--- src/rtl/fifo_word_packer_if.sv ---
// Byte-FIFO read port, packed-word output stream and flush handshake of the word packer.
// master = the packer, slave = the FIFO/downstream side.
interface fifo_word_packer_if #(
    parameter int WIDTH     = 8,
    parameter int NUM_LANES = 4,
    parameter int CNT_W     = $clog2(NUM_LANES + 1)
);
    logic                       fifo_empty;
    logic [WIDTH-1:0]           fifo_rdata;
    logic                       fifo_rd_en;
    logic                       out_valid;
    logic                       out_ready;
    logic [WIDTH*NUM_LANES-1:0] out_data;
    logic [CNT_W-1:0]           out_lanes;
    logic                       flush;
    logic                       flush_done;

    modport master (
        input  fifo_empty, fifo_rdata, out_ready, flush,
        output fifo_rd_en, out_valid, out_data, out_lanes, flush_done
    );

    modport slave (
        output fifo_empty, fifo_rdata, out_ready, flush,
        input  fifo_rd_en, out_valid, out_data, out_lanes, flush_done
    );
endinterface

--- src/rtl/fifo_word_packer.sv ---
// Pops entries from a synchronous FIFO and packs NUM_LANES of them little-endian into
// one wide word on a valid/ready stream; flush emits a zero-padded partial word.
//
// state   | meaning
// S_RUN   | normal packing; a flush request is handled from here
// S_PULSE | partial word just loaded, flush_done pulses next
// S_WAIT  | flush finished, waiting for the requester to drop flush
module fifo_word_packer #(
    parameter int  WIDTH     = 8,
    parameter int  NUM_LANES = 4,
    localparam int CNT_W     = $clog2(NUM_LANES + 1)
) (
    input  logic               clk,
    input  logic               res,
    fifo_word_packer_if.master bus
);
    localparam int               WORD_W   = WIDTH * NUM_LANES;
    localparam logic [CNT_W-1:0] FULL_CNT = CNT_W'(NUM_LANES);
    localparam logic [CNT_W:0]   FULL_EXT = (CNT_W + 1)'(NUM_LANES);

    typedef enum logic [1:0] {
        S_RUN   = 2'd0,
        S_PULSE = 2'd1,
        S_WAIT  = 2'd2
    } state_t;

    state_t              state_q, state_d;
    logic [CNT_W-1:0]    cnt_q, cnt_d;
    logic                pend_q, pend_d;
    logic [WORD_W-1:0]   acc_q, acc_d;
    logic [WORD_W-1:0]   out_data_q, out_data_d;
    logic [CNT_W-1:0]    out_lanes_q, out_lanes_d;
    logic                out_valid_q, out_valid_d;
    logic                flush_done_q, flush_done_d;

    logic                out_free;
    logic                xfer_full;
    logic                xfer_part;
    logic                xfer;
    logic                room;
    logic                pop;
    logic [CNT_W:0]      fill;
    logic [CNT_W-1:0]    base_cnt;

    // Datapath: pop decision, byte capture and accumulator-to-output transfer.
    always_comb begin
        out_free  = !out_valid_q || bus.out_ready;
        xfer_full = (cnt_q == FULL_CNT) && out_free;
        xfer_part = (state_q == S_RUN) && bus.flush && !pend_q &&
                    (cnt_q != '0) && (cnt_q != FULL_CNT) && out_free;
        xfer      = xfer_full || xfer_part;

        // Entries in flight count against capacity so the accumulator never overruns.
        fill = {1'b0, cnt_q} + {{CNT_W{1'b0}}, pend_q};
        room = (fill < FULL_EXT);
        pop  = !bus.fifo_empty && !bus.flush && (room || xfer);

        // Clearing on transfer keeps unused lanes zero for partial words.
        base_cnt = xfer ? '0 : cnt_q;
        acc_d    = xfer ? '0 : acc_q;
        cnt_d    = base_cnt;
        if (pend_q) begin
            acc_d[int'(base_cnt)*WIDTH +: WIDTH] = bus.fifo_rdata;
            cnt_d = base_cnt + CNT_W'(1);
        end
        pend_d = pop;

        out_data_d  = out_data_q;
        out_lanes_d = out_lanes_q;
        out_valid_d = out_valid_q && !bus.out_ready;
        if (xfer) begin
            out_data_d  = acc_q;
            out_lanes_d = cnt_q;
            out_valid_d = 1'b1;
        end
    end

    // Flush sequencing.
    always_comb begin
        state_d      = state_q;
        flush_done_d = 1'b0;
        case (state_q)
            S_RUN: begin
                if (bus.flush && !pend_q) begin
                    if (cnt_q == '0) begin
                        flush_done_d = 1'b1;
                        state_d      = S_WAIT;
                    end else if (xfer_part) begin
                        state_d = S_PULSE;
                    end
                end
            end
            S_PULSE: begin
                flush_done_d = 1'b1;
                state_d      = S_WAIT;
            end
            S_WAIT: begin
                if (!bus.flush) begin
                    state_d = S_RUN;
                end
            end
            default: begin
                state_d = S_RUN;
            end
        endcase
    end

    always_ff @(posedge clk or negedge res) begin
        if (!res) begin
            state_q      <= S_RUN;
            cnt_q        <= '0;
            pend_q       <= 1'b0;
            acc_q        <= '0;
            out_data_q   <= '0;
            out_lanes_q  <= '0;
            out_valid_q  <= 1'b0;
            flush_done_q <= 1'b0;
        end else begin
            state_q      <= state_d;
            cnt_q        <= cnt_d;
            pend_q       <= pend_d;
            acc_q        <= acc_d;
            out_data_q   <= out_data_d;
            out_lanes_q  <= out_lanes_d;
            out_valid_q  <= out_valid_d;
            flush_done_q <= flush_done_d;
        end
    end

    // Pop is gated by the reset level so the FIFO sees no request while held in reset.
    assign bus.fifo_rd_en = pop && res;
    assign bus.out_valid  = out_valid_q;
    assign bus.out_data   = out_data_q;
    assign bus.out_lanes  = out_lanes_q;
    assign bus.flush_done = flush_done_q;
endmodule
--- src/flat_wrapper.sv ---
// flat-port wrapper written by rule: the top's interface ports become plain ports
module fifo_word_packer_flat 
#(
    parameter int  WIDTH     = 8,
    parameter int  NUM_LANES = 4,
    localparam int CNT_W     = $clog2(NUM_LANES + 1)
)
  (clk, res, bus_fifo_empty, bus_fifo_rdata, bus_out_ready, bus_flush, bus_fifo_rd_en, bus_out_valid, bus_out_data, bus_out_lanes, bus_flush_done);
  fifo_word_packer_if #(.WIDTH(WIDTH), .NUM_LANES(NUM_LANES)) bus_i ();
  input  logic clk;
  input  logic res;
  input wire logic [$bits(bus_i.fifo_empty)-1:0] bus_fifo_empty;
  input wire logic [$bits(bus_i.fifo_rdata)-1:0] bus_fifo_rdata;
  input wire logic [$bits(bus_i.out_ready)-1:0] bus_out_ready;
  input wire logic [$bits(bus_i.flush)-1:0] bus_flush;
  output wire logic [$bits(bus_i.fifo_rd_en)-1:0] bus_fifo_rd_en;
  output wire logic [$bits(bus_i.out_valid)-1:0] bus_out_valid;
  output wire logic [$bits(bus_i.out_data)-1:0] bus_out_data;
  output wire logic [$bits(bus_i.out_lanes)-1:0] bus_out_lanes;
  output wire logic [$bits(bus_i.flush_done)-1:0] bus_flush_done;
  assign bus_i.fifo_empty = bus_fifo_empty;
  assign bus_i.fifo_rdata = bus_fifo_rdata;
  assign bus_i.out_ready = bus_out_ready;
  assign bus_i.flush = bus_flush;
  assign bus_fifo_rd_en = bus_i.fifo_rd_en;
  assign bus_out_valid = bus_i.out_valid;
  assign bus_out_data = bus_i.out_data;
  assign bus_out_lanes = bus_i.out_lanes;
  assign bus_flush_done = bus_i.flush_done;
  fifo_word_packer #(.WIDTH(WIDTH), .NUM_LANES(NUM_LANES)) u_core (.clk(clk), .res(res), .bus(bus_i));
endmodule
--- config.mk ---
export PLATFORM = ihp-sg13g2
export DESIGN_NAME = fifo_word_packer_flat
export DESIGN_NICKNAME = d
export VERILOG_FILES = /design/src/rtl/fifo_word_packer_if.sv /design/src/rtl/fifo_word_packer.sv /design/src/flat_wrapper.sv
export SDC_FILE = /design/constraint.sdc
export NUM_CORES = 1
export LEC_CHECK = 0
export BUFFER_PORTS_ARGS = -buffer_cell sg13g2_buf_2
export CORE_AREA = 20 20 121 124
export CTS_BUF_LIST = sg13g2_buf_8
export DETAILED_ROUTE_END_ITERATION = 12
export DIE_AREA = 0 0 141 144
export GPL_TIMING_DRIVEN = 0
export PLACE_DENSITY_LB_ADDON = 0.05
export SYNTH_ARGS = -nofsm -noshare
export SYNTH_HDL_FRONTEND = slang
export SYNTH_SLANG_ARGS = --single-unit
--- constraint.sdc ---
create_clock -name clk -period 1.75 [get_ports clk]
set_input_delay 0.175 -clock clk [delete_from_list [all_inputs] [get_ports clk]]
set_output_delay 0.175 -clock clk [all_outputs]
set_load 0.01 [all_outputs]
# After elaboration in Yosys (flattened, before gate mapping)
# Index checks and enable logic that the tools add are counted.
[word_totals]
register_bits = 75
output_inout_bits = 38
word_cells = 58
[op_classes]
add_sub_neg = 3
order_cmp = 1
eq_ne = 7
n_shift = 2
n_mux = 14
n_reduce_logical = 23
[ops]
columns = ["operator", "n"]
rows = [
  ["32-bit 2-to-1 mux", 2],
  ["6-bit negator with 33-bit output", 1],
  ["8-bit by 33-bit variable shift with 32-bit output (first input constant)", 1],
  ["8-bit by 33-bit indexed part select with 32-bit output", 1],
  ["32-bit bitwise mux", 1],
  ["1-bit logical AND", 11],
  ["2-bit 2-to-1 mux", 4],
  ["3-bit 2-to-1 mux", 2],
  ["2-bit case mux with 3 select lines", 1],
  ["1-bit logical NOT", 5],
  ["3-bit by 1-bit adder with 4-bit output", 1],
  ["4-bit by 3-bit less-than comparator with 1-bit output (second input constant)", 1],
  ["2-bit != test (second input constant)", 2],
  ["3-bit by 1-bit adder with 3-bit output (second input constant)", 1],
  ["3-bit equality test (second input constant)", 1],
  ["3-bit logical NOT", 1],
  ["1-bit logical OR", 3],
  ["1-bit 2-to-1 mux", 3],
  ["3-bit by 2-bit != test with 1-bit output (second input constant)", 1],
  ["3-bit != test (second input constant)", 1],
  ["3-bit AND reduction", 1],
  ["3-bit nonzero test", 1],
  ["2-bit by 1-bit equality test with 1-bit output (second input constant)", 1],
  ["2-bit equality test (second input constant)", 1],
  ["other kinds (2)", 2],
]

# Depth between registers and ports, before layout
# Gate-level depths: netlist of the first run.
[logic_depth]
ltp_word = 12
depth_mapped = 6

# Worst setup path after synthesis of the first run
# Ideal clock, no wire load.
[synth_timing]
path_kind = "reg2out"
from = "register u_core.pend_q"
to = "output bus_fifo_rd_en"
arrival_time_ns = 1.081
required_ns = 1.575
slack_ns = 0.494
path_stages_with_launch = 7
path_cell_list = "dfrbpq_1 > nand2b_2 > nor4_2 > a21oi_2 > buf_8 > buf_4 > a21oi_1"
[synth_between]
elab_chain_cells = 9
[synth_lines]
columns = ["element", "line", "rtl"]
rows = [
  ["start, declared", "fifo_word_packer.sv:29", "logic pend_q, pend_d;"],
  ["start signal, assigned", "fifo_word_packer.sv:121", "pend_q <= pend_d;"],
  ["branches (longest 6 deep; another with 3-bit by 1-bit adder with 4-bit output)", "n/a", ""],
  ["1-bit logical OR *", "fifo_word_packer.sv:56", "pop = !bus.fifo_empty && !bus.flush && (room || xfer);"],
  ["1-bit logical AND *", "fifo_word_packer.sv:56", ""],
  ["1-bit logical AND *", "fifo_word_packer.sv:131", "assign bus.fifo_rd_en = pop && res;"],
  ["end, declared", "flat_wrapper.sv:16", "output wire logic [$bits(bus_i.fifo_rd_en)-1:0] bus_fifo_rd_en;"],
]
# Mark *: on every way between the ends.

# Worst setup path in the final report of the first run
# Ends and elaborated chain as after synthesis.

==> reports/results.tsv, run 1 <==
stage	metric	value	unit
finish	Register Area	3670	µm²
die	IO Count	51	
cts	Num Clock Sinks	75	
run_status	status	finished with violations	
placed_design	Routability Congestion	0.481	
routing	WL final	9.93	mm
worst_setup_path	Critical Path AT	1450	ps
global_route	largest net degree at the start of global routing	17	
routing	Vias/cell	6.08	
sta	max-fanout violation count	1	
finish	Net count, final	375	
sta	Final min period	1620	ps
worst_setup_path	Crit Path Class	register to output pin	
cts	cts hold-fix bufs	0	
cts	CTS root buf	buf_8	
power	Pwr Density	871	nW/µm²
global_route	first-pass GRT wire length	15.7	mm
routing	DRT Pass-1 Iters	4	
cts	CTS tree	built	
yosys	FF+latch count, synth	75	
routing	Iteration-0 DRC Markers	123	
die	row count	26	
worst_setup_path	WP data required	1570	ps
die	Initial Util	59.5	%
finish	fill count	445	
sta	Fin Hold WS	136	ps
yosys	Syn Area/Cell	22.0	µm²
sta	final hold violations	0	
sta	Setup Skew	4.25	ps
worst_setup_path	CP Max Fanout	8	
global_route	initial antenna violation count	0	
placed_design	Final HPWL DP	7.45	mm
hold_path	Hold Crit Class	primary input to register	
run	MaxCap Viol Count	0	
routing	drt drc	0	
cts	Clock Path Buffers	2	
worst_setup_path	critical path startpoint category	register	
power	total power	6.07	mW
sta	Final setup viols	0	
yosys	syn nets	281	
global_route	GRT Total Usage	7.02	%
routing	via count	2221	
power	Max VDD drop	14.3	mV
placed_design	DP Area	6520	µm²
sta	setup_tns	0	ps
die	die height	144	µm
finish	layout cell share with drive strength beyond 1	21.9	%
yosys	Synth Cell Area	5890	µm²
sta	worst slew pin tran	260	ps
placed_design	dpl cells	341	
placed_design	I/O Buffers	50	
run_status	violated checks	max-fanout violations	
sta	Max Slew Vio Count	0	
finish	Final Cell Area	6970	µm²
cts	clk slew on worst S/H paths	30	ps
routing	DRT antenna net count	0	
yosys	Seq/Total Area, Yosys	62.3	%
cts	Worst-Skew Late Latency	220	ps
global_route	GRT overflow	0	
die	CORE AREA	9910	µm²
yosys	Post-Syn Instances	268	
die	die width	141	µm
cts	H-tree depth	4	
finish	area added between synthesis and finish	18.2	%
finish	post-route insts no fill	365	
sta	Max Clk Rate	0.616	GHz
sta	Slew headroom	89.6	%
die	die area	20300	µm²
finish	ANT cells	0	
power	LEAKAGE	234	nW
finish	area of the multi-input gates	1910	µm²
die	# Taps	0	
routing	Routed wire per std cell	27.2	µm
yosys	post-synthesis cell type count	25	
sta	final worst path period share	92.8	%
yosys	Yosys Warn Count	1	
global_route	vias in the first global route	2351	
cts	total CTS buffers	17	
worst_setup_path	Critical Path End Type	output pin	
-- cells in the mapped netlist, drive strengths merged --
cell	count	share of area, %
o21ai	26	4.0
nor2	5	0.62
nor3	1	0.15
inv	1	0.092
dfrbpq	75	62
nand2b	5	0.86
a21oi	13	2.1
nand2	52	6.4
xor2	1	0.25
nor4	3	0.74
and2	13	2.0
and3	3	0.65
nor2b	4	0.62
a21o	1	0.22
nand3b	2	0.43
mux2	41	13
buf	17	5.1
or3	1	0.22
nand3	4	0.62
-- cell usage in the layout (no fill, tap or decap), drive strengths merged, types with 4 or more instances in the layout --
master / instances
a21oi: 13
and2: 13
buf: 109
dfrbpq: 75
inv: 6
mux2: 41
nand2: 52
nand2b: 5
nand3: 4
nor2: 5
nor2b: 4
o21ai: 26
-- worst paths after layout --
kind,from,end,slack (ps),cells past startpoint
setup / recovery,u_core.pend_q,bus_fifo_rd_en,130,9
hold / removal,bus_fifo_empty,u_core.pend_q,140,4
setup reg to reg,u_core.pend_q,u_core.bus.out_data[30],340,8
hold reg to reg,u_core.acc_q[21],u_core.acc_q[21],300,2
max in group asynchronous,res,u_core.bus.out_data[11],950,4
min in group asynchronous,res,u_core.bus.out_data[27],350,2
-- power breakdown --
group | total, mW | switching [mW] | internal [mW]
clock | 1.15 | 0.434 | 0.714
sequential | 3.56 | 0.235 | 3.32
combinational | 1.36 | 0.583 | 0.781
total | 6.07 | 1.25 | 4.82
-- state kept, by name, summed over array words and instances, names as in the netlist --
register / flops
u_core.bus.out_lanes: 3
u_core.acc_q: 32
u_core.bus.out_data: 32
u_core.cnt_q: 3
u_core.pend_q: 1
u_core.bus.out_valid: 1
u_core.state_q: 2
u_core.bus.flush_done: 1
-- critical path, cell delays in order, from the launching register on --
cell      delay [ps]
dfrbpq_1         180
buf_2            110
nand2b_2         130
nor4_2           210
a21oi_2          110
buf_8            110
buf_4             80
buf_4             90
a21oi_1           90
buf_2            100
-- per-layer routing --
layer / vias to the layer above / GRT usage [%] / wire [µm]
Metal5: - / 0 / 12
Metal4: 3 / 0.0671 / 312
Metal3: 45 / 11.0 / 4280
Metal2: 1010 / 17.8 / 5320
Metal1: 1163 / - / -
-- logic make-up after synthesis --
| logic type | share of synthesized area [%] |
|---|---|
| AOI/OAI and AO/OA | 6.31 |
| xor gates and xnor gates | 0.246 |
| buffers and inverters | 5.20 |
| DFF | 62.3 |
| muxes | 12.6 |
| and+or+nand+nor | 13.3 |
-- through the flow --
step                      util, %  setup slack [ps]
after floorplan                 -               494
after global placement       64.1               190
after detailed placement     65.8               231
after CTS                    70.1              27.0
after global routing         70.3             -5.59
final                        70.3               126
-- final cells by class --
type	count	area share, %
inverters	1	0.0781
flip-flops and latches	75	52.7
repair buffers	75	9.24
clock buffers	17	5.76
plain buffers	17	4.32
clock inverters	5	0.391
multi-input cells	175	27.5
-- what timing repair did --
item	in CTS	in global routing
setup endpoints to repair	1	1
setup buffers	0	2
pin swaps	0	2
resized for setup	1	2
No activity file was read; power rests on OpenSTA's default activity.
==> inputs of run 2 (changes only) <==
- CORE_AREA: 20 20 121 124 -> 20 20 123 126
- DIE_AREA: 0 0 141 144 -> 0 0 143 146
- clock period: 1.75 -> 1.5 ns (I/O delays scaled with it)
==> reports/results.tsv, run 2 (synthesis results as in run 1) <==
stage	metric	value	unit	change
run_status	status	finished with violations		
run_status	violated checks	max-fanout violations		
cts	clk slew on worst S/H paths	30	ps	about the same
routing	via count	2200		-0.95%
worst_setup_path	CP Max Fanout	8		unchanged
run	MaxCap Viol Count	0		unchanged
sta	Slew headroom	90.2	%	+0.55 points
worst_setup_path	FF-to-FF Start	u_core.pend_q		
finish	area of the multi-input gates	1920	µm²	+0.47%
die	die height	146	µm	+1.4%
global_route	initial antenna violation count	0		unchanged
sta	Fin Hold WS	114	ps	-21.8 ps
routing	Iteration-0 DRC Markers	76		-38%
routing	WL final	10.2	mm	+2.5%
cts	cts hold-fix bufs	0		unchanged
power	Pwr Density	1010	nW/µm²	+16%
hold_path	worst hold start	bus_fifo_empty		
routing	Metal2 WL	5.65	mm	+6.2%
worst_setup_path	cell depth of the worst flop-to-flop path	8		unchanged
routing	max layer used	Metal4		
sta	Max Slew Vio Count	0		unchanged
global_route	largest net degree at the start of global routing	17		unchanged
finish	fill count	474		+6.5%
cts	Num Clock Sinks	75		unchanged
die	# Taps	0		unchanged
routing	drt drc	0		unchanged
hold_path	Hold Crit Class	primary input to register		
worst_setup_path	R2R Path End	u_core.bus.out_lanes[2]		
finish	Net count, final	379		+1.1%
worst_setup_path	critical path startpoint category	register		
sta	Max Clk Rate	0.703	GHz	
worst_setup_path	Register-to-Register Setup Slack	80	ps	-260 ps
placed_design	I/O Buffers	50		unchanged
finish	most common cell after layout, fill and taps aside	dfrbpq_1		
routing	Vias/cell	5.96		-2.0%
cts	CTS tree	built		
routing	Routed wire per std cell	27.6	µm	+1.4%
cts	H-tree depth	4		unchanged
global_route	GRT Total Usage	7.09	%	+0.069 points
worst_setup_path	Critical Path AT	1270	ps	-180 ps
sta	final worst path period share	94.8	%	
power	LEAKAGE	269	nW	+15%
routing	DRT Pass-1 Iters	4		unchanged
die	die width	143	µm	+1.4%
cts	total CTS buffers	17		unchanged
sta	Final min period	1420	ps	
finish	layout cell share with drive strength beyond 1	23.0	%	+1.1 points
hold_path	hold path endpoint	u_core.pend_q		
hold_path	Worst Hold Path Cells	4		unchanged
cts	CTS root buf	buf_8		
global_route	GRT overflow	0		unchanged
sta	RSZ-0062 raised after global routing	false		
die	CORE AREA	10500	µm²	+5.8%
sta	final hold violations	0		unchanged
worst_setup_path	Crit Path Class	register to output pin		
worst_setup_path	CP cell instances	buf_8 > nand2b_2 > nor4_2 > a21oi_2 > buf_8 > buf_8 > a21oi_2 > buf_2		
routing	Metal3 routed WL	4.37	mm	+2.2%
cts	Worst-Skew Late Latency	230	ps	about the same
die	Initial Util	56.2	%	-3.3 points
worst_setup_path	CP max stage cell	dfrbpq_2		
placed_design	Final HPWL DP	7.64	mm	+2.6%
finish	area added between synthesis and finish	19.3	%	
worst_setup_path	Max stage delay on crit path	190	ps	-20 ps
power	Max VDD drop	8.78	mV	-39%
worst_setup_path	WP data required	1350	ps	-220 ps
sta	Setup Skew	3.87	ps	-0.376 ps
finish	ANT cells	0		unchanged
die	IO Count	51		unchanged
sta	worst slew pin tran	246	ps	-13.9 ps
global_route	first-pass GRT wire length	15.8	mm	+1.1%
worst_setup_path	Critical Path Most Common Cell	buf_8		
routing	DRT antenna net count	0		unchanged
sta	max-fanout violation count	1		unchanged
global_route	vias in the first global route	2344		-0.30%
placed_design	Routability Congestion	0.481		unchanged
finish	final core utilization	67.1	%	-3.2 points
finish	commonest cells after routing, fill and taps aside	dfrbpq_1 (74), nand2_1 (52), buf_2 (52), mux2_1 (41), buf_1 (34)		
routing	length of routed Metal4 wiring	149	µm	-52%
die	die area	20900	µm²	+2.8%
sta	setup_tns	0	ps	unchanged
cts	Clock Path Buffers	2		unchanged
sta	Final setup viols	0		unchanged
finish	Register Area	3680	µm²	about the same
die	row count	27		+3.8%
worst_setup_path	Critical Path End Type	output pin		
-- run 2: how the worst max path moves through the flow --
stage	from	to	slack [ps]	depth (start not counted)
detailed placement	u_core.pend_q	bus_fifo_rd_en	4	9
floorplan	u_core.pend_q	bus_fifo_rd_en	270	6
CTS	u_core.pend_q	bus_fifo_rd_en	8	9
global route	u_core.cnt_q[0]	u_core.bus.out_data[12]	2	7
global placement	res	bus_fifo_rd_en	-20	4
finish	u_core.pend_q	bus_fifo_rd_en	80	8
-- run 2: repair_timing --
item / 4_1_cts / 5_1_grt
resized for setup: 10 / 2
setup buffers: 3 / 3
pin swaps: 2 / 2
endpoints found under the setup margin: 1 / 38
-- run 2: power by group --
part           internal (mW)  switching (mW)
clock network          0.833           0.515
logic                  0.917           0.674
registers               3.87           0.278
-- run 2: cell type report --
class,instances,area share (%)
flip-flops and latches,75,52.3
multi-input cells,175,27.3
repair buffers,80,10.2
clock buffers,17,5.70
plain buffers,16,4.08
clock inverters,5,0.387
inverters,1,0.0774
-- run 2: stage by stage --
| stage | power, mW | cell area, µm² | setup WS (ps) | instances |
|---|---|---|---|---|
| floorplan | 5.16 | 5890 | 269 | 268 |
| global placement | 5.71 | 6350 | -21.2 | 318 |
| detailed placement | 5.76 | 6520 | 4.03 | 342 |
| CTS | 7.16 | 7030 | 7.60 | 367 |
| global route | 7.41 | 7030 | 2.21 | 369 |
| finish | 7.09 | 7030 | 77.7 | 369 |
-- run 2: worst max-delay path, delay by kind of cell, from the launching register on --
kind / cells / cell delay, ps
simple gates: 2 / 300
buf+inv: 4 / 350
compound gates: 2 / 200
flops: 1 / 190
-- run 2: metal layers --
metal | vias up | track usage [%]
Metal5 | - | 0
Metal1 | 1169 | -
Metal4 | 0 | 0
Metal2 | 1004 | 17.7
Metal3 | 27 | 11.3
==> inputs of run 3 (changes only) <==
- CORE_AREA: 20 20 123 126 -> 20 20 128 131
- DIE_AREA: 0 0 143 146 -> 0 0 148 151
- clock period: 1.5 -> 1.15 ns (I/O delays scaled with it)
==> reports/results.tsv, run 3 (synthesis results as in run 1) <==
stage	metric	value	unit	change
sta	Fin Hold WS	69.7	ps	-44.1 ps
power	P_int	7.76	mW	+38%
finish	Final Cell Area	7640	µm²	+8.6%
cts	Clock Path Buffers	2		unchanged
finish	ANT cells	0		unchanged
sta	worst slew pin tran	240	ps	-5.71 ps
cts	CTS root buf	buf_8		
finish	commonest cells after routing, fill and taps aside	dfrbpq_1 (74), buf_2 (54), nand2_1 (51), mux2_1 (41), buf_1 (34)		
cts	H-tree depth	4		unchanged
routing	Metal2 WL	6.15	mm	+8.8%
sta	final hold violations	0		unchanged
worst_setup_path	CP Max Fanout	5		-3
power	sw frac	21.0	%	+0.35 points
global_route	Metal3 Use GR	10.2	%	-1.0 points
placed_design	Final HPWL DP	7.51	mm	-1.7%
routing	drt drc	0		unchanged
finish	area added between synthesis and finish	29.5	%	
die	die area	22300	µm²	+7.0%
hold_path	hold path endpoint	u_core.pend_q		
sta	Final setup viols	63		+63
routing	length of routed Metal4 wiring	86	µm	-42%
die	Initial Util	51.8	%	-4.4 points
worst_setup_path	Register-to-Register Setup Slack	-140	ps	-220 ps
placed_design	pre-CTS WS	-333	ps	-337 ps
routing	DRT Pass-1 Iters	4		unchanged
die	row count	28		+3.7%
routing	WL final	10.8	mm	+6.6%
sta	max-fanout violation count	1		unchanged
finish	final core utilization	67.1	%	about the same
power	clock power share	18.6	%	-0.4 points
worst_setup_path	WP data required	1260	ps	-90 ps
sta	Max Slew Vio Count	0		unchanged
sta	worst setup margin	-141	ps	-218 ps
worst_setup_path	critical path startpoint category	register		
worst_setup_path	Critical Path Most Common Cell	buf_1		
worst_setup_path	Top delay family on crit path	buffers and inverters		
die	IO Count	51		unchanged
sta	setup_tns	-6560	ps	-6560 ps
power	P_sw	2.07	mW	+41%
finish	post-route insts no fill	393		+6.5%
worst_setup_path	cell depth of the worst flop-to-flop path	10		+2
power	Pwr Density	1290	nW/µm²	+28%
worst_setup_path	Max stage delay on crit path	190	ps	about the same
cts	total CTS buffers	17		unchanged
worst_setup_path	FF-to-FF Start	u_core.pend_q		
global_route	routing usage on Metal2	18.6	%	+0.90 points
die	die height	151	µm	+3.4%
sta	Setup Skew	4.65	ps	+0.776 ps
sta	Slew headroom	90.4	%	+0.23 points
worst_setup_path	R2R Path End	u_core.acc_q[3]		
power	LEAKAGE	302	nW	+12%
placed_design	DP Area	6580	µm²	+0.81%
routing	Routed wire per std cell	27.6	µm	about the same
hold_path	Hold Crit Class	primary input to register		
sta	Final min period	1290	ps	
sta	final worst path period share	112	%	
die	die width	148	µm	+3.5%
routing	Iteration-0 DRC Markers	96		+26%
global_route	GRT overflow	0		unchanged
worst_setup_path	crit path buf inv count	6		+2
sta	Max Clk Rate	0.775	GHz	
power	total power	9.83	mW	+39%
global_route	vias in the first global route	2388		+1.9%
cts	clk slew on worst S/H paths	30	ps	about the same
hold_path	Worst Hold Path Cells	4		unchanged
power	sequential share of power	55.0	%	-3.5 points
global_route	GR peak layer	Metal2		
worst_setup_path	Crit Path Class	register to register		
routing	Metal3 routed WL	4.61	mm	+5.4%
hold_path	worst hold start	bus_fifo_empty		
sta	RSZ-0062 raised after global routing	true		
cts	Worst-Skew Late Latency	230	ps	about the same
cts	CTS tree	built		
cts	Num Clock Sinks	75		unchanged
worst_setup_path	CP cell instances	buf_8 > nand2b_2 > nor4_2 > buf_1 > buf_2 > a21o_1 > buf_8 > buf_1 > buf_1 > o21ai_1		
worst_setup_path	CP max stage cell	dfrbpq_2		
worst_setup_path	Critical Path AT	1400	ps	+130 ps
finish	most common cell after layout, fill and taps aside	dfrbpq_1		
global_route	GRT Total Usage	6.92	%	-0.17 points
global_route	largest net degree at the start of global routing	17		unchanged
power	Max VDD drop	13.7	mV	+57%
global_route	initial antenna violation count	0		unchanged
placed_design	Routability Congestion	0.483		+0.33%
run_status	violated checks	max-fanout violations, negative setup slack		
routing	DRT antenna net count	0		unchanged
finish	Net count, final	393		+3.7%
die	CORE AREA	11400	µm²	+8.5%
run	MaxCap Viol Count	0		unchanged
placed_design	dpl cells	341		-0.29%
routing	via count	2304		+4.7%
placed_design	I/O Buffers	50		unchanged
global_route	first-pass GRT wire length	16.5	mm	+4.0%
power	Comb power frac	26.4	%	+4.0 points
routing	Vias/cell	5.86		-1.7%
worst_setup_path	Critical Path End Type	register		
die	# Taps	0		unchanged
run_status	status	finished with violations		
global_route	Metal4 Use GR	0	%	unchanged
finish	layout cell share with drive strength beyond 1	27.7	%	+4.7 points
run 3: cell count changes in the layout (fill, tap and decap cells not counted), sizes merged:
cell | before | now
inv | 6 | 16
buf | 113 | 127
run 3: how the worst max path moves through the flow:
stage / from / end / slack (ps) / depth (start not counted)
6_report: u_core.pend_q / u_core.acc_q[3] / -140 / 10
5_1_grt: u_core.pend_q / bus_fifo_rd_en / -220 / 7
4_1_cts: u_core.pend_q / bus_fifo_rd_en / -230 / 9
3_5_place_dp: u_core.pend_q / u_core.bus.out_data[11] / -330 / 8
3_3_place_gp: res / bus_fifo_rd_en / -300 / 4
2_1_floorplan: u_core.pend_q / u_core.bus.out_data[10] / -40 / 6
run 3: final cells by class:
| type | instances | area, µm² |
|---|---|---|
| buffer | 14 | 294 |
| clock buffer | 17 | 401 |
| clock inverter | 15 | 81.6 |
| fill | 515 | 3740 |
| inverter | 1 | 5.44 |
| multi-input combinational | 175 | 1970 |
| sequential | 75 | 3680 |
| timing repair buffer | 96 | 1200 |
run 3: what timing repair did:
action,in CTS,in global routing
setup buffers,13,12
pin swaps,2,17
setup endpoints to repair,66,69
hold buffers,0,0
resized for setup,30,30
hold endpoints to repair,0,0
run 3: layer usage:
layer / vias to the layer above / part of all wire [%]
Metal5: - / 0
Metal4: 0 / 0.79
Metal3: 23 / 42
Metal2: 1070 / 57
Metal1: 1211 / -
run 3: power by group through the flow:
| stage | clock [mW] | combinational, mW | sequential [mW] |
|---|---|---|---|
| 2_1_floorplan | 0 | 1.31 | 5.48 |
| 3_3_place_gp | 0 | 2.06 | 5.44 |
| 3_5_place_dp | 0 | 2.11 | 5.45 |
| 4_1_cts | 1.86 | 2.36 | 5.42 |
| 5_1_grt | 1.95 | 2.80 | 5.49 |
| 6_report | 1.83 | 2.59 | 5.41 |
run 3: worst reg2reg max path: stages (launching register included):
cell	delay (ps)
dfrbpq_2	190
buf_8	70
nand2b_2	110
nor4_2	190
buf_1	110
buf_2	90
a21o_1	120
buf_8	90
buf_1	80
buf_1	70
o21ai_1	60
